### src/rtl/serial_adder_sub_if.sv
// serial_adder_sub_if: operand and result handshake bundle
// for the digit-serial adder/subtractor.
interface serial_adder_sub_if #(
  parameter int WIDTH = 8
);
  logic             in_valid;
  logic             in_ready;
  logic [WIDTH-1:0] a;
  logic [WIDTH-1:0] b;
  logic             cin;
  logic             sub;
  logic             out_valid;
  logic             out_ready;
  logic [WIDTH-1:0] sum;
  logic             cout;
  logic             ovf;

  modport master (
    output in_valid, a, b, cin, sub, out_ready,
    input  in_ready, out_valid, sum, cout, ovf
  );

  modport slave (
    input  in_valid, a, b, cin, sub, out_ready,
    output in_ready, out_valid, sum, cout, ovf
  );
endinterface

### src/rtl/serial_adder_sub.sv
// serial_adder_sub: digit-serial WIDTH-bit add/sub, DIGIT bits/cycle.
// Define SERIAL_ADDER_SAT_EN for signed saturation on overflow.
module serial_adder_sub #(
  parameter int WIDTH = 8,
  parameter int DIGIT = 1
) (
  input logic              clk,
  input logic              rst_n,
  serial_adder_sub_if.slave io
);

  localparam int NDIG = WIDTH / DIGIT;
  localparam int CW   = (NDIG > 1) ? $clog2(NDIG) : 1;

  typedef enum logic [1:0] {
    IDLE,
    RUN,
    DONE
  } state_t;

  state_t state_q;
  state_t state_d;

  logic [WIDTH-1:0] a_sh;
  logic [WIDTH-1:0] b_sh;
  logic [WIDTH-1:0] acc;
  logic [WIDTH-1:0] acc_nxt;
  logic [WIDTH-1:0] dsum_ext;
  logic [WIDTH-1:0] res;
  logic [WIDTH-1:0] sum_q;
  logic [DIGIT-1:0] dsum;
  logic [DIGIT:0]   c;
  logic [CW-1:0]    cnt;
  logic             carry;
  logic             cout_q;
  logic             ovf_q;
  logic             dovf;
  logic             accept;
  logic             last;

  assign accept = (state_q == IDLE) && io.in_valid;
  assign last   = (state_q == RUN) && (cnt == CW'(NDIG - 1));

  // Ripple full-adder chain over the low digit of the operands
  always_comb begin
    c    = '0;
    dsum = '0;
    c[0] = carry;
    for (int i = 0; i < DIGIT; i++) begin
      dsum[i]  = a_sh[i] ^ b_sh[i] ^ c[i];
      c[i+1]   = (a_sh[i] & b_sh[i])
               | (c[i] & (a_sh[i] ^ b_sh[i]));
    end
  end

  // Carry into the MSB only matters on the last digit,
  // where bit DIGIT-1 of the chain is bit WIDTH-1 overall.
  assign dovf     = c[DIGIT] ^ c[DIGIT-1];
  assign dsum_ext = WIDTH'(dsum);
  assign acc_nxt  = (acc >> DIGIT)
                  | (dsum_ext << (WIDTH - DIGIT));

`ifdef SERIAL_ADDER_SAT_EN
  localparam logic [WIDTH-1:0] MAX_POS =
    {1'b0, {(WIDTH-1){1'b1}}};
  localparam logic [WIDTH-1:0] MIN_NEG =
    {1'b1, {(WIDTH-1){1'b0}}};

  // On overflow both operand signs agree; A's MSB picks the rail
  always_comb begin
    res = acc_nxt;
    if (dovf)
      res = a_sh[DIGIT-1] ? MIN_NEG : MAX_POS;
  end
`else
  assign res = acc_nxt;
`endif

  // State register
  always_ff @(posedge clk or negedge rst_n) begin
    if (!rst_n) state_q <= IDLE;
    else        state_q <= state_d;
  end

  // Next state and handshake outputs
  always_comb begin
    state_d      = state_q;
    io.in_ready  = 1'b0;
    io.out_valid = 1'b0;
    unique case (state_q)
      IDLE: begin
        io.in_ready = 1'b1;
        if (io.in_valid) state_d = RUN;
      end
      RUN: begin
        if (last) state_d = DONE;
      end
      DONE: begin
        io.out_valid = 1'b1;
        if (io.out_ready) state_d = IDLE;
      end
      default: state_d = IDLE;
    endcase
  end

  // Operand shifters, carry, counter and result registers
  always_ff @(posedge clk or negedge rst_n) begin
    if (!rst_n) begin
      a_sh   <= '0;
      b_sh   <= '0;
      acc    <= '0;
      carry  <= 1'b0;
      cnt    <= '0;
      sum_q  <= '0;
      cout_q <= 1'b0;
      ovf_q  <= 1'b0;
    end else if (accept) begin
      a_sh  <= io.a;
      b_sh  <= io.sub ? ~io.b : io.b;
      carry <= io.sub ^ io.cin;
      cnt   <= '0;
    end else if (state_q == RUN) begin
      a_sh  <= a_sh >> DIGIT;
      b_sh  <= b_sh >> DIGIT;
      acc   <= acc_nxt;
      carry <= c[DIGIT];
      cnt   <= cnt + CW'(1);
      if (last) begin
        sum_q  <= res;
        cout_q <= c[DIGIT];
        ovf_q  <= dovf;
      end
    end
  end

  assign io.sum  = sum_q;
  assign io.cout = cout_q;
  assign io.ovf  = ovf_q;

endmodule

### src/flat_wrapper.sv
// flat-port wrapper written by rule: the top's interface ports become plain ports
module serial_adder_sub_flat 
#(
  parameter int WIDTH = 8,
  parameter int DIGIT = 1
)
  (clk, rst_n, io_in_valid, io_a, io_b, io_cin, io_sub, io_out_ready, io_in_ready, io_out_valid, io_sum, io_cout, io_ovf);
  serial_adder_sub_if #(.WIDTH(WIDTH)) io_i ();
  input logic clk;
  input logic rst_n;
  input wire logic [$bits(io_i.in_valid)-1:0] io_in_valid;
  input wire logic [$bits(io_i.a)-1:0] io_a;
  input wire logic [$bits(io_i.b)-1:0] io_b;
  input wire logic [$bits(io_i.cin)-1:0] io_cin;
  input wire logic [$bits(io_i.sub)-1:0] io_sub;
  input wire logic [$bits(io_i.out_ready)-1:0] io_out_ready;
  output wire logic [$bits(io_i.in_ready)-1:0] io_in_ready;
  output wire logic [$bits(io_i.out_valid)-1:0] io_out_valid;
  output wire logic [$bits(io_i.sum)-1:0] io_sum;
  output wire logic [$bits(io_i.cout)-1:0] io_cout;
  output wire logic [$bits(io_i.ovf)-1:0] io_ovf;
  assign io_i.in_valid = io_in_valid;
  assign io_i.a = io_a;
  assign io_i.b = io_b;
  assign io_i.cin = io_cin;
  assign io_i.sub = io_sub;
  assign io_i.out_ready = io_out_ready;
  assign io_in_ready = io_i.in_ready;
  assign io_out_valid = io_i.out_valid;
  assign io_sum = io_i.sum;
  assign io_cout = io_i.cout;
  assign io_ovf = io_i.ovf;
  serial_adder_sub #(.WIDTH(WIDTH), .DIGIT(DIGIT)) u_core (.clk(clk), .rst_n(rst_n), .io(io_i));
endmodule
### config.mk
export PLATFORM = ihp-sg13g2
export DESIGN_NAME = serial_adder_sub_flat
export DESIGN_NICKNAME = d
export VERILOG_FILES = /design/src/rtl/serial_adder_sub_if.sv /design/src/rtl/serial_adder_sub.sv /design/src/flat_wrapper.sv
export SDC_FILE = /design/constraint.sdc
export NUM_CORES = 1
export LEC_CHECK = 0
export BUFFER_PORTS_ARGS = -buffer_cell sg13g2_buf_4
export CAP_MARGIN = 20
export CORE_MARGIN = 22
export CORE_UTILIZATION = 57
export CTS_BUF_LIST = sg13g2_buf_2
export DETAILED_ROUTE_END_ITERATION = 12
export PLACE_DENSITY = 0.86
export SYNTH_ARGS = -nofsm -noshare
export SYNTH_HDL_FRONTEND = slang
export SYNTH_SLANG_ARGS = --single-unit
### constraint.sdc
create_clock -name clk -period 0.95 [get_ports clk]
set_input_delay 0.1425 -clock clk [delete_from_list [all_inputs] [get_ports clk]]
set_output_delay 0.1425 -clock clk [all_outputs]
set_load 0.1 [all_outputs]
==> results of run 1 <==
## flip-flops by register name, indices dropped and copies added (netlist names)
name            cells
u_core.a_sh         8
u_core.b_sh         8
u_core.io.sum       8
u_core.acc          7
u_core.cnt          3
u_core.state_q      2
u_core.carry        1
u_core.io.cout      1
u_core.io.ovf       1
## layout by cell type (no fill, tap or decap), drive strengths merged
| master | netlist | layout |
|---|---|---|
| a21o | 1 | 1 |
| a21oi | 13 | 13 |
| a221oi | 7 | 7 |
| a22oi | 8 | 8 |
| and2 | 9 | 9 |
| and3 | 1 | 1 |
| buf | 9 | 72 |
| dfrbpq | 39 | 39 |
| inv | 2 | 3 |
| mux2 | 17 | 17 |
| nand2 | 16 | 16 |
| nand2b | 3 | 3 |
| nand3 | 3 | 3 |
| nor2 | 6 | 6 |
| nor2b | 3 | 3 |
| o21ai | 8 | 8 |
| xnor2 | 10 | 10 |
| xor2 | 1 | 1 |
## what timing repair did
action | CTS | global route
gates resized for setup | 7 | 8
pin swaps | 0 | 2
setup buffers | 0 | 6
setup endpoints to repair | 10 | 16
## metal layers
layer   up-vias  GRT usage, %  share of wire [%]
Metal5        -             0                  0
Metal4        0             0                1.2
Metal3       20          8.49                 43
Metal2      632          15.1                 56
Metal1      711             -                  -
## cell families after synthesis
group / Yosys count / share of synthesized area, %
XOR/XNOR: 11 / 4.87
AND/OR/NAND/NOR: 41 / 10.7
multiplexers: 17 / 9.40
flip-flops: 39 / 58.2
AO/OA/AOI/OAI: 37 / 12.1
buffers and inverters: 11 / 4.75
## cells in the mapped netlist
library cell	count	share of area, %
a221oi_1	7	3.1
and3_1	1	0.39
nand2b_2	1	0.44
nor2_2	1	0.33
buf_2	1	0.28
nor2_1	5	1.1
nand2_1	16	3.5
and2_1	8	2.2
nand3_1	3	0.83
inv_1	2	0.33
nor2b_1	2	0.55
xor2_1	1	0.44
and2_2	1	0.33
a21o_1	1	0.39
a21oi_2	1	0.44
a21oi_1	12	3.3
buf_1	1	0.22
buf_4	4	1.8
mux2_1	17	9.4
o21ai_1	8	2.2
buf_8	3	2.2
nor2b_2	1	0.39
a22oi_1	8	2.6
xnor2_1	10	4.4
nand2b_1	2	0.55
dfrbpq_1	39	58
## critical path: cells and delay by family (launching register included)
| kind | cells | cell delay, ps |
|---|---|---|
| buffers and inverters | 2 | 190 |
| flip-flops | 1 | 220 |
| AND/OR/NAND/NOR | 1 | 120 |
## per-stage QoR
step / instances / setup TNS (ps)
5_1_grt: 220 / -20.5
6_report: 220 / 0
2_1_floorplan: 156 / 0
3_5_place_dp: 204 / -50.0
3_3_place_gp: 204 / 0
4_1_cts: 214 / 0
## power by group
group	switching, W	internal [W]
clock	0.000338	0.000189
combinational	0.00154	0.00115
sequential	0.000325	0.00327
## cell type report
class	count	area (um^2)	area share (%)
Timing Repair Buffer	63	847	20.8
Clock buffer	9	81.6	2.00
Clock inverter	1	5.44	0.133
Inverter	2	10.9	0.267
Multi-Input combinational cell	106	1220	30.0
Sequential cell	39	1910	46.9
## final timing paths
kind,from,end,slack (ps),cells past startpoint
max,u_core.state_q[1],io_in_ready,30,3
min,io_a[7],u_core.a_sh[7],80,3
max reg2reg,u_core.state_q[1],u_core.a_sh[6],30,6
min reg2reg,u_core.a_sh[6],u_core.a_sh[6],300,2
max in group asynchronous,rst_n,u_core.a_sh[0],570,3
min in group asynchronous,rst_n,u_core.a_sh[7],100,1
==> metrics, run 1 <==
proportion of layout cells with a drive suffix above 1=between 30% and 40%; DR WL/cell=26.6 um; post-route clock skew=between 8 and 9 ps; Worst IR Drop VDD=~13 mV; mapped cell area=between 3000 and 4000 um^2; maximum count of clock buffers along a single path=2; number of standard-cell rows in the floorplan=19; DPL Wire Length=4520 um; cell count after synthesis=156; syn_nets=178; pin count of the biggest net entering global routing=9; number of nets at the end of the flow=between 200 and 250; TritonCTS clock tree=done; count of antenna-violating nets left after detailed routing=0; fill count=between 200 and 250; Starting Density=between 60% and 70%; power density over the cells=1670 nW/um^2; RSZ-0062 raised after global routing=yes; Cell Chain, Critical Path=nor2_2 -> buf_8 -> buf_16; total length of routed Metal3 wires=~2500 um; Final Max Slew Viols=0; remaining global-route overflow=0; final setup vio count=0; Setup Crit Path Kind=reg -> out; number of H-tree branching levels=3; Area Overhead vs Synth=24.4%; first-pass GRT wire length=around 9000 um; sort of element at the end of the critical path=output pin; pin slew with the least headroom to its limit=about 190 ps; Skew-Pair Late Insertion Delay=about 250 ps; post-route cell area=between 4000 and 5000 um^2; end-of-flow core utilization=about three quarters; routed via count=1,363; number of max-cap violations=0; maximum achievable frequency=about 1100 MHz; final wirelength=about 6000 um; register bit total from synthesis=39; post-route minimum period=923 ps; Hold Violations, Final=0; Crit path arrival time=a little under 800 ps; class of the tightest hold or removal check=in -> reg; initial antenna violation count=0; post-place instance area=about 3900 um^2; unique cell type count in the Yosys netlist=26; clock sink count=39; startpoint type of the worst setup path=register; Leak=approximately 110 nW; slowest stage delay, CP=around 220 ps; area of the die=~14,000 um^2; post-route clock period utilization=97.2%; status=completed; via count normalized by instance count=between 6 and 7; wire length on Metal4=about 70 um; RD Place Congestion=between 0.5 and 0.6; vias in the first global route=approximately 1,400; area of the core region=5410 um^2; number of tap cells added at floorplan=0; number of DRC markers after the initial detailed-route iteration=59; count of buffers from port buffering=33; mean instance size in the synthesized netlist=~21 um^2; data required time of the worst path=about 800 ps; Root Buffer Master=buf_2; worst path setup slack after routing=27.1 ps; Total Routing Usage GR=roughly 5.7%; number of max-fanout violations in the final report=0; largest fanout on the critical path=4; clock-pin slew on the worst setup and hold paths=roughly 60 ps; Synthesis Warnings=1; TritonCTS buffer count=9; quantity of hold-fixing buffers added after cts=0; number of inserted diodes=0; detailed-routing iteration count for the pre-antenna-repair pass=4; share of synthesized area occupied by flip-flops and latches=58.2%; slowest stage cell on the critical path=dfrbpq_2; Hold Slack=about 78 ps; total I/O pin count=34; Post-Place Worst Slack=-24.1 ps; floorplan die width=around 120 um; vertical extent of the die=120 um; Residual DRC=0; length of routed wiring on Metal2=3250 um; post-route total power=0.00681 W; slew margin rel.=92.3%
(Power assumes the default switching activity.)
==> run 2, diff against run 1 <==
- CORE_MARGIN: 22 -> default
==> run 2 against run 1 <==
Die area decreased by 14%. Register-to-register slack about the same. Core utilization decreased by 0.47 points. Setup slack improved by 14 ps. Cell count increased by 0.45%. Sequential share of layout area increased by 0.29 points. Clock-buffer cell count unchanged. Global-route usage increased by 1.2 points. Critical endpoint is now u_core.b_sh[1]. First-iteration DRC count increased by 12%.
==> metrics, run 2 (synthesis gave the netlist of run 1 again) <==
highest-count cells in the layout ignoring fill and taps=dfrbpq_1, buf_4, buf_1, mux2_1, nand2_1 (was dfrbpq_1, buf_4, mux2_1, buf_2); number of nets at the end of the flow=244 (was 243); Crit path arrival time=1020 ps (was 780 ps); final wirelength=5790 um (was 5840 um); routed via count=1,367 (was 1,363); clock-pin slew on the worst setup and hold paths=60 ps (about the same); number of H-tree branching levels=3 (unchanged); setup slack on the worst flop-to-flop path=40 ps (was 30 ps); area of the die=12,300 um^2 (was 14,400 um^2); Root Buffer Master=buf_2 (unchanged); data required time of the worst path=1060 ps (was 810 ps); number of max-fanout violations in the final report=0 (unchanged); maximum achievable frequency=1100 MHz (was 1080 MHz); number of inserted diodes=0 (unchanged); crit path from=u_core.state_q[1] (unchanged); fill count=218 (was 235); status=completed (unchanged); Leak=117 nW (was 114 nW); Residual DRC=0 (unchanged); pin slew with the least headroom to its limit=212 ps (was 193 ps); RD Place Congestion=0.544 (was 0.538); Hold Slack=85.3 ps (was 77.6 ps); remaining global-route overflow=0 (unchanged); sort of element at the end of the critical path=register (was output pin); pin count of the biggest net entering global routing=9 (unchanged); TritonCTS clock tree=done (unchanged); clock sink count=39 (unchanged); Total Routing Usage GR=6.85% (was 5.68%); RSZ-0062 raised after global routing=yes (unchanged); DR WL/cell=26.2 um (was 26.6 um); vertical extent of the die=111 um (was 120 um); number of cells on the worst reg-to-reg path=6 (unchanged); Skew-Pair Late Insertion Delay=240 ps (was 250 ps); most common cell after layout, fill and taps aside=dfrbpq_1 (unchanged); Setup Total Neg Slack=0 ps (unchanged); number of standard-cell rows in the floorplan=19 (unchanged); count of antenna-violating nets left after detailed routing=0 (unchanged); post-route clock skew=7.69 ps (was 8.27 ps); number of max-cap violations=0 (unchanged); Area Overhead vs Synth=23.6% (was 24.4%); register cell area after layout=1910 um^2 (unchanged); maximum count of clock buffers along a single path=2 (unchanged); number of DRC markers after the initial detailed-route iteration=66 (was 59); final setup vio count=0 (unchanged); via count normalized by instance count=6.19 (was 6.20); DPL Wire Length=4460 um (was 4520 um); number of tap cells added at floorplan=0 (unchanged); slew margin rel.=91.5% (was 92.3%); power density over the cells=1680 nW/um^2 (was 1670 nW/um^2); initial antenna violation count=0 (unchanged); Hold Violations, Final=0 (unchanged); floorplan die width=111 um (was 120 um); placed cells=205 (was 204); Final Non-Filler Cells=221 (was 220); area of the core region=5410 um^2 (unchanged); quantity of hold-fixing buffers added after cts=0 (unchanged); vias in the first global route=1,435 (was 1,393); proportion of layout cells with a drive suffix above 1=28.1% (was 30.0%); detailed-routing iteration count for the pre-antenna-repair pass=4 (unchanged); beginning of the worst register-to-register path=u_core.state_q[1] (unchanged); crit path to=u_core.b_sh[1] (was io_in_ready); post-route clock period utilization=95.7% (was 97.2%); Setup Crit Path Kind=reg -> reg (was reg -> out); largest fanout on the critical path=5 (was 4); Starting Density=60.6% (unchanged); Crit Reg-Reg Endpoint=u_core.b_sh[1] (was u_core.a_sh[6]); first-pass GRT wire length=9180 um (was 8990 um); count of buffers from port buffering=33 (unchanged); startpoint type of the worst setup path=register (unchanged); TritonCTS buffer count=9 (unchanged); multi-input logic area=1220 um^2 (about the same); class of the tightest hold or removal check=in -> reg (unchanged); post-route minimum period=909 ps (was 923 ps); Worst IR Drop VDD=7.42 mV (was 13.3 mV); Final Max Slew Viols=0 (unchanged); total I/O pin count=34 (unchanged)
## run 2: critical path, stage by stage (launching register included)
cell and delay (ps):
dfrbpq_2 210, nor2_2 110, buf_8 110, buf_1 70
buf_2 80, a221oi_1 90, a21oi_1 100
## run 2: per-layer routing
layer	wire length [um]	GRT usage [%]	up-vias	share of wire [%]
Metal5	0	0	-	0
Metal4	255	0.275	0	4.4
Metal3	2490	10.3	39	43
Metal2	3050	17.9	615	53
Metal1	-	-	713	-
## run 2: repair_timing
item	in CTS	in global routing
pin swaps	0	2
setup buffers	0	6
setup endpoints to repair	6	21
resized for setup	7	10
## run 2: worst min-delay path by stage
stage / endpoint / start / depth (start not counted) / slack, ps
2_1_floorplan: u_core.a_sh[0] / rst_n / 0 / 240
3_3_place_gp: u_core.a_sh[4] / u_core.a_sh[4] / 2 / 280
3_5_place_dp: u_core.a_sh[4] / u_core.a_sh[4] / 2 / 280
4_1_cts: u_core.a_sh[7] / io_a[7] / 3 / 80
5_1_grt: u_core.b_sh[5] / rst_n / 1 / 70
6_report: u_core.a_sh[7] / io_a[7] / 3 / 90
## run 2: power breakdown
part	internal (W)	switching, W
Combinational	0.00115	0.00154
Sequential	0.00327	0.000324
Clock	0.000190	0.000338
Total	0.00461	0.00220
## run 2: metrics by stage
stage               setup slack, ps  total power, W  utilization, %  area (um^2)
floorplan                      59.1         0.00544               -         3290
global placement               63.6         0.00597            70.8         3830
detailed placement            -9.26         0.00610            70.8         3830
CTS                            1.67         0.00667            72.9         3950
global route                  -34.4         0.00714            75.0         4060
finish                         41.1         0.00681            75.0         4060
## run 2: area by class of cell
cell class / count / share of cell area, %
clock inverters: 1 / 0.134
inverters: 2 / 0.268
flip-flops and latches: 39 / 47.2
repair buffers: 64 / 20.3
clock buffers: 9 / 2.01
multi-input cells: 106 / 30.1
==> run 3, diff against run 2 <==
- PLACE_DENSITY: 0.86 -> 0.87
- TNS_END_PERCENT: default -> 100
==> run 3 against run 2 <==
Critical path depth fell by 2. Final area rose by 0.54%. Combinational power barely moved. Sequential power barely moved. Maximum frequency rose by 2.5%. Flip-flop and latch count did not move. Global-route usage barely moved. Via count rose by 0.37%. Worst hold slack improved by 8.9 ps. Core utilization rose by 0.40 points. Register-to-register slack improved by 20 ps. Clock skew rose by 2.2 ps. Critical path type unchanged. Critical endpoint is now u_core.io.sum[1].
==> metrics, run 3 (synthesis gave the netlist of run 1 again) <==
status=completed (unchanged); Leak=116 nW (was 117 nW); Starting Density=60.6% (unchanged); beginning of the worst register-to-register path=u_core.cnt[2] (was u_core.state_q[1]); number of max-cap violations=0 (unchanged); clock sink count=39 (unchanged); proportion of layout cells with a drive suffix above 1=29.7% (was 28.1%); Crit Reg-Reg Endpoint=u_core.io.sum[1] (was u_core.b_sh[1]); maximum count of clock buffers along a single path=2 (unchanged); detailed-routing iteration count for the pre-antenna-repair pass=4 (unchanged); number of H-tree branching levels=3 (unchanged); Total Routing Usage GR=6.87% (was 6.85%); number of cells on the worst reg-to-reg path=4 (was 6); most common cell after layout, fill and taps aside=dfrbpq_1 (unchanged); final wirelength=5580 um (was 5790 um); RD Place Congestion=0.511 (was 0.544); vertical extent of the die=111 um (unchanged); register cell area after layout=1910 um^2 (unchanged); sort of element at the end of the critical path=register (unchanged); number of max-fanout violations in the final report=0 (unchanged); area of the die=12,300 um^2 (unchanged); number of nets at the end of the flow=242 (was 244); post-route clock skew=9.94 ps (was 7.69 ps); largest fanout on the critical path=8 (was 5); final setup vio count=0 (unchanged); DPL Wire Length=4350 um (was 4460 um); class of the tightest hold or removal check=in -> reg (unchanged); routed via count=1,372 (was 1,367); number of inserted diodes=0 (unchanged); Hold Slack=94.2 ps (was 85.3 ps); highest-count cells in the layout ignoring fill and taps=dfrbpq_1, buf_4, mux2_1, buf_1, nand2_1 (was dfrbpq_1, buf_4, buf_1, mux2_1, nand2_1); vias in the first global route=1,471 (was 1,435); Hold Violations, Final=0 (unchanged); setup slack on the worst flop-to-flop path=60 ps (was 40 ps); worst path setup slack after routing=63.2 ps (was 41.1 ps); number of tap cells added at floorplan=0 (unchanged); hold depth=3 (unchanged); RSZ-0062 raised after global routing=yes (unchanged); number of standard-cell rows in the floorplan=19 (unchanged); count of antenna-violating nets left after detailed routing=0 (unchanged); Skew-Pair Late Insertion Delay=230 ps (was 240 ps); pin count of the biggest net entering global routing=9 (unchanged); Worst IR Drop VDD=8.99 mV (was 7.42 mV); multi-input logic area=1220 um^2 (about the same); pin slew with the least headroom to its limit=191 ps (was 212 ps); floorplan die width=111 um (unchanged); post-route clock period utilization=93.3% (was 95.7%); count of buffers from port buffering=33 (unchanged); slew margin rel.=92.4% (was 91.5%); first-pass GRT wire length=9250 um (was 9180 um); fill count=228 (was 218); TritonCTS clock tree=done (unchanged); maximum achievable frequency=1130 MHz (was 1100 MHz); Residual DRC=0 (unchanged); Post-Place Worst Slack=10.5 ps (was -9.26 ps); DR WL/cell=25.5 um (was 26.2 um); data required time of the worst path=1060 ps (about the same); Root Buffer Master=buf_2 (unchanged); power density over the cells=1670 nW/um^2 (was 1680 nW/um^2); post-route minimum period=887 ps (was 909 ps); remaining global-route overflow=0 (unchanged); total I/O pin count=34 (unchanged); Final Max Slew Viols=0 (unchanged); Setup Crit Path Kind=reg -> reg (unchanged); post-route total power=0.00680 W (was 0.00681 W); quantity of hold-fixing buffers added after cts=0 (unchanged); via count normalized by instance count=6.26 (was 6.19); area of the core region=5410 um^2 (unchanged); Area Overhead vs Synth=24.3% (was 23.6%); initial antenna violation count=0 (unchanged); crit path from=u_core.cnt[2] (was u_core.state_q[1]); startpoint type of the worst setup path=register (unchanged); number of DRC markers after the initial detailed-route iteration=109 (was 66); Crit path arrival time=1000 ps (was 1020 ps); clock-pin slew on the worst setup and hold paths=60 ps (about the same); crit path to=u_core.io.sum[1] (was u_core.b_sh[1]); TritonCTS buffer count=9 (unchanged)
run 3: cell count changes in the layout (fill, tap and decap cells not counted), sizes merged:
cell / before / now
buf: 73 / 71
run 3: layout make-up:
type	instances	area share, %
clock buffers	9	2.00
clock inverters	1	0.133
inverters	2	0.267
multi-input cells	106	30.0
flip-flops and latches	39	46.9
repair buffers	62	20.6
run 3: how the worst min path moves through the flow:
stage	start	endpoint	slack, ps
finish	io_a[7]	u_core.a_sh[7]	90
global route	io_a[7]	u_core.a_sh[7]	60
detailed placement	u_core.a_sh[5]	u_core.a_sh[5]	280
global placement	u_core.a_sh[2]	u_core.a_sh[2]	280
CTS	io_a[7]	u_core.a_sh[7]	80
floorplan	rst_n	u_core.a_sh[0]	240
run 3: stage by stage:
| stage | instances | setup TNS, ps | util [%] | cell area (um^2) |
|---|---|---|---|---|
| after global placement | 205 | 0 | 71.0 | 3840 |
| after global routing | 219 | -18.6 | 75.4 | 4080 |
| after floorplan | 156 | 0 | - | 3290 |
| final | 219 | 0 | 75.4 | 4080 |
| after detailed placement | 205 | 0 | 71.0 | 3840 |
| after CTS | 215 | 0 | 73.3 | 3970 |
run 3: what timing repair did:
item                                    4_1_cts  5_1_grt
endpoints found under the setup margin        2       24
pin swaps                                     1        1
gates resized for setup                       5       12
setup buffers                                 0        4
run 3: where the power goes:
group	total (W)	internal, W	switching, W
Clock	0.000511	0.000189	0.000321
Sequential	0.00361	0.00328	0.000335
Combinational	0.00268	0.00116	0.00152
run 3: critical path: stages (launching register included):
cell and delay, ps:
dfrbpq_1 220, and3_1 150, and2_2 140, buf_8 90, mux2_1 160
run 3: routing by layer:
metal	part of all wire, %	wire [um]	global-route usage [%]	vias up
Metal4	4.0	221	0.236	0
Metal2	54	3010	18.6	630
Metal1	-	-	-	708
Metal5	0	0	0	-
Metal3	42	2350	9.80	34
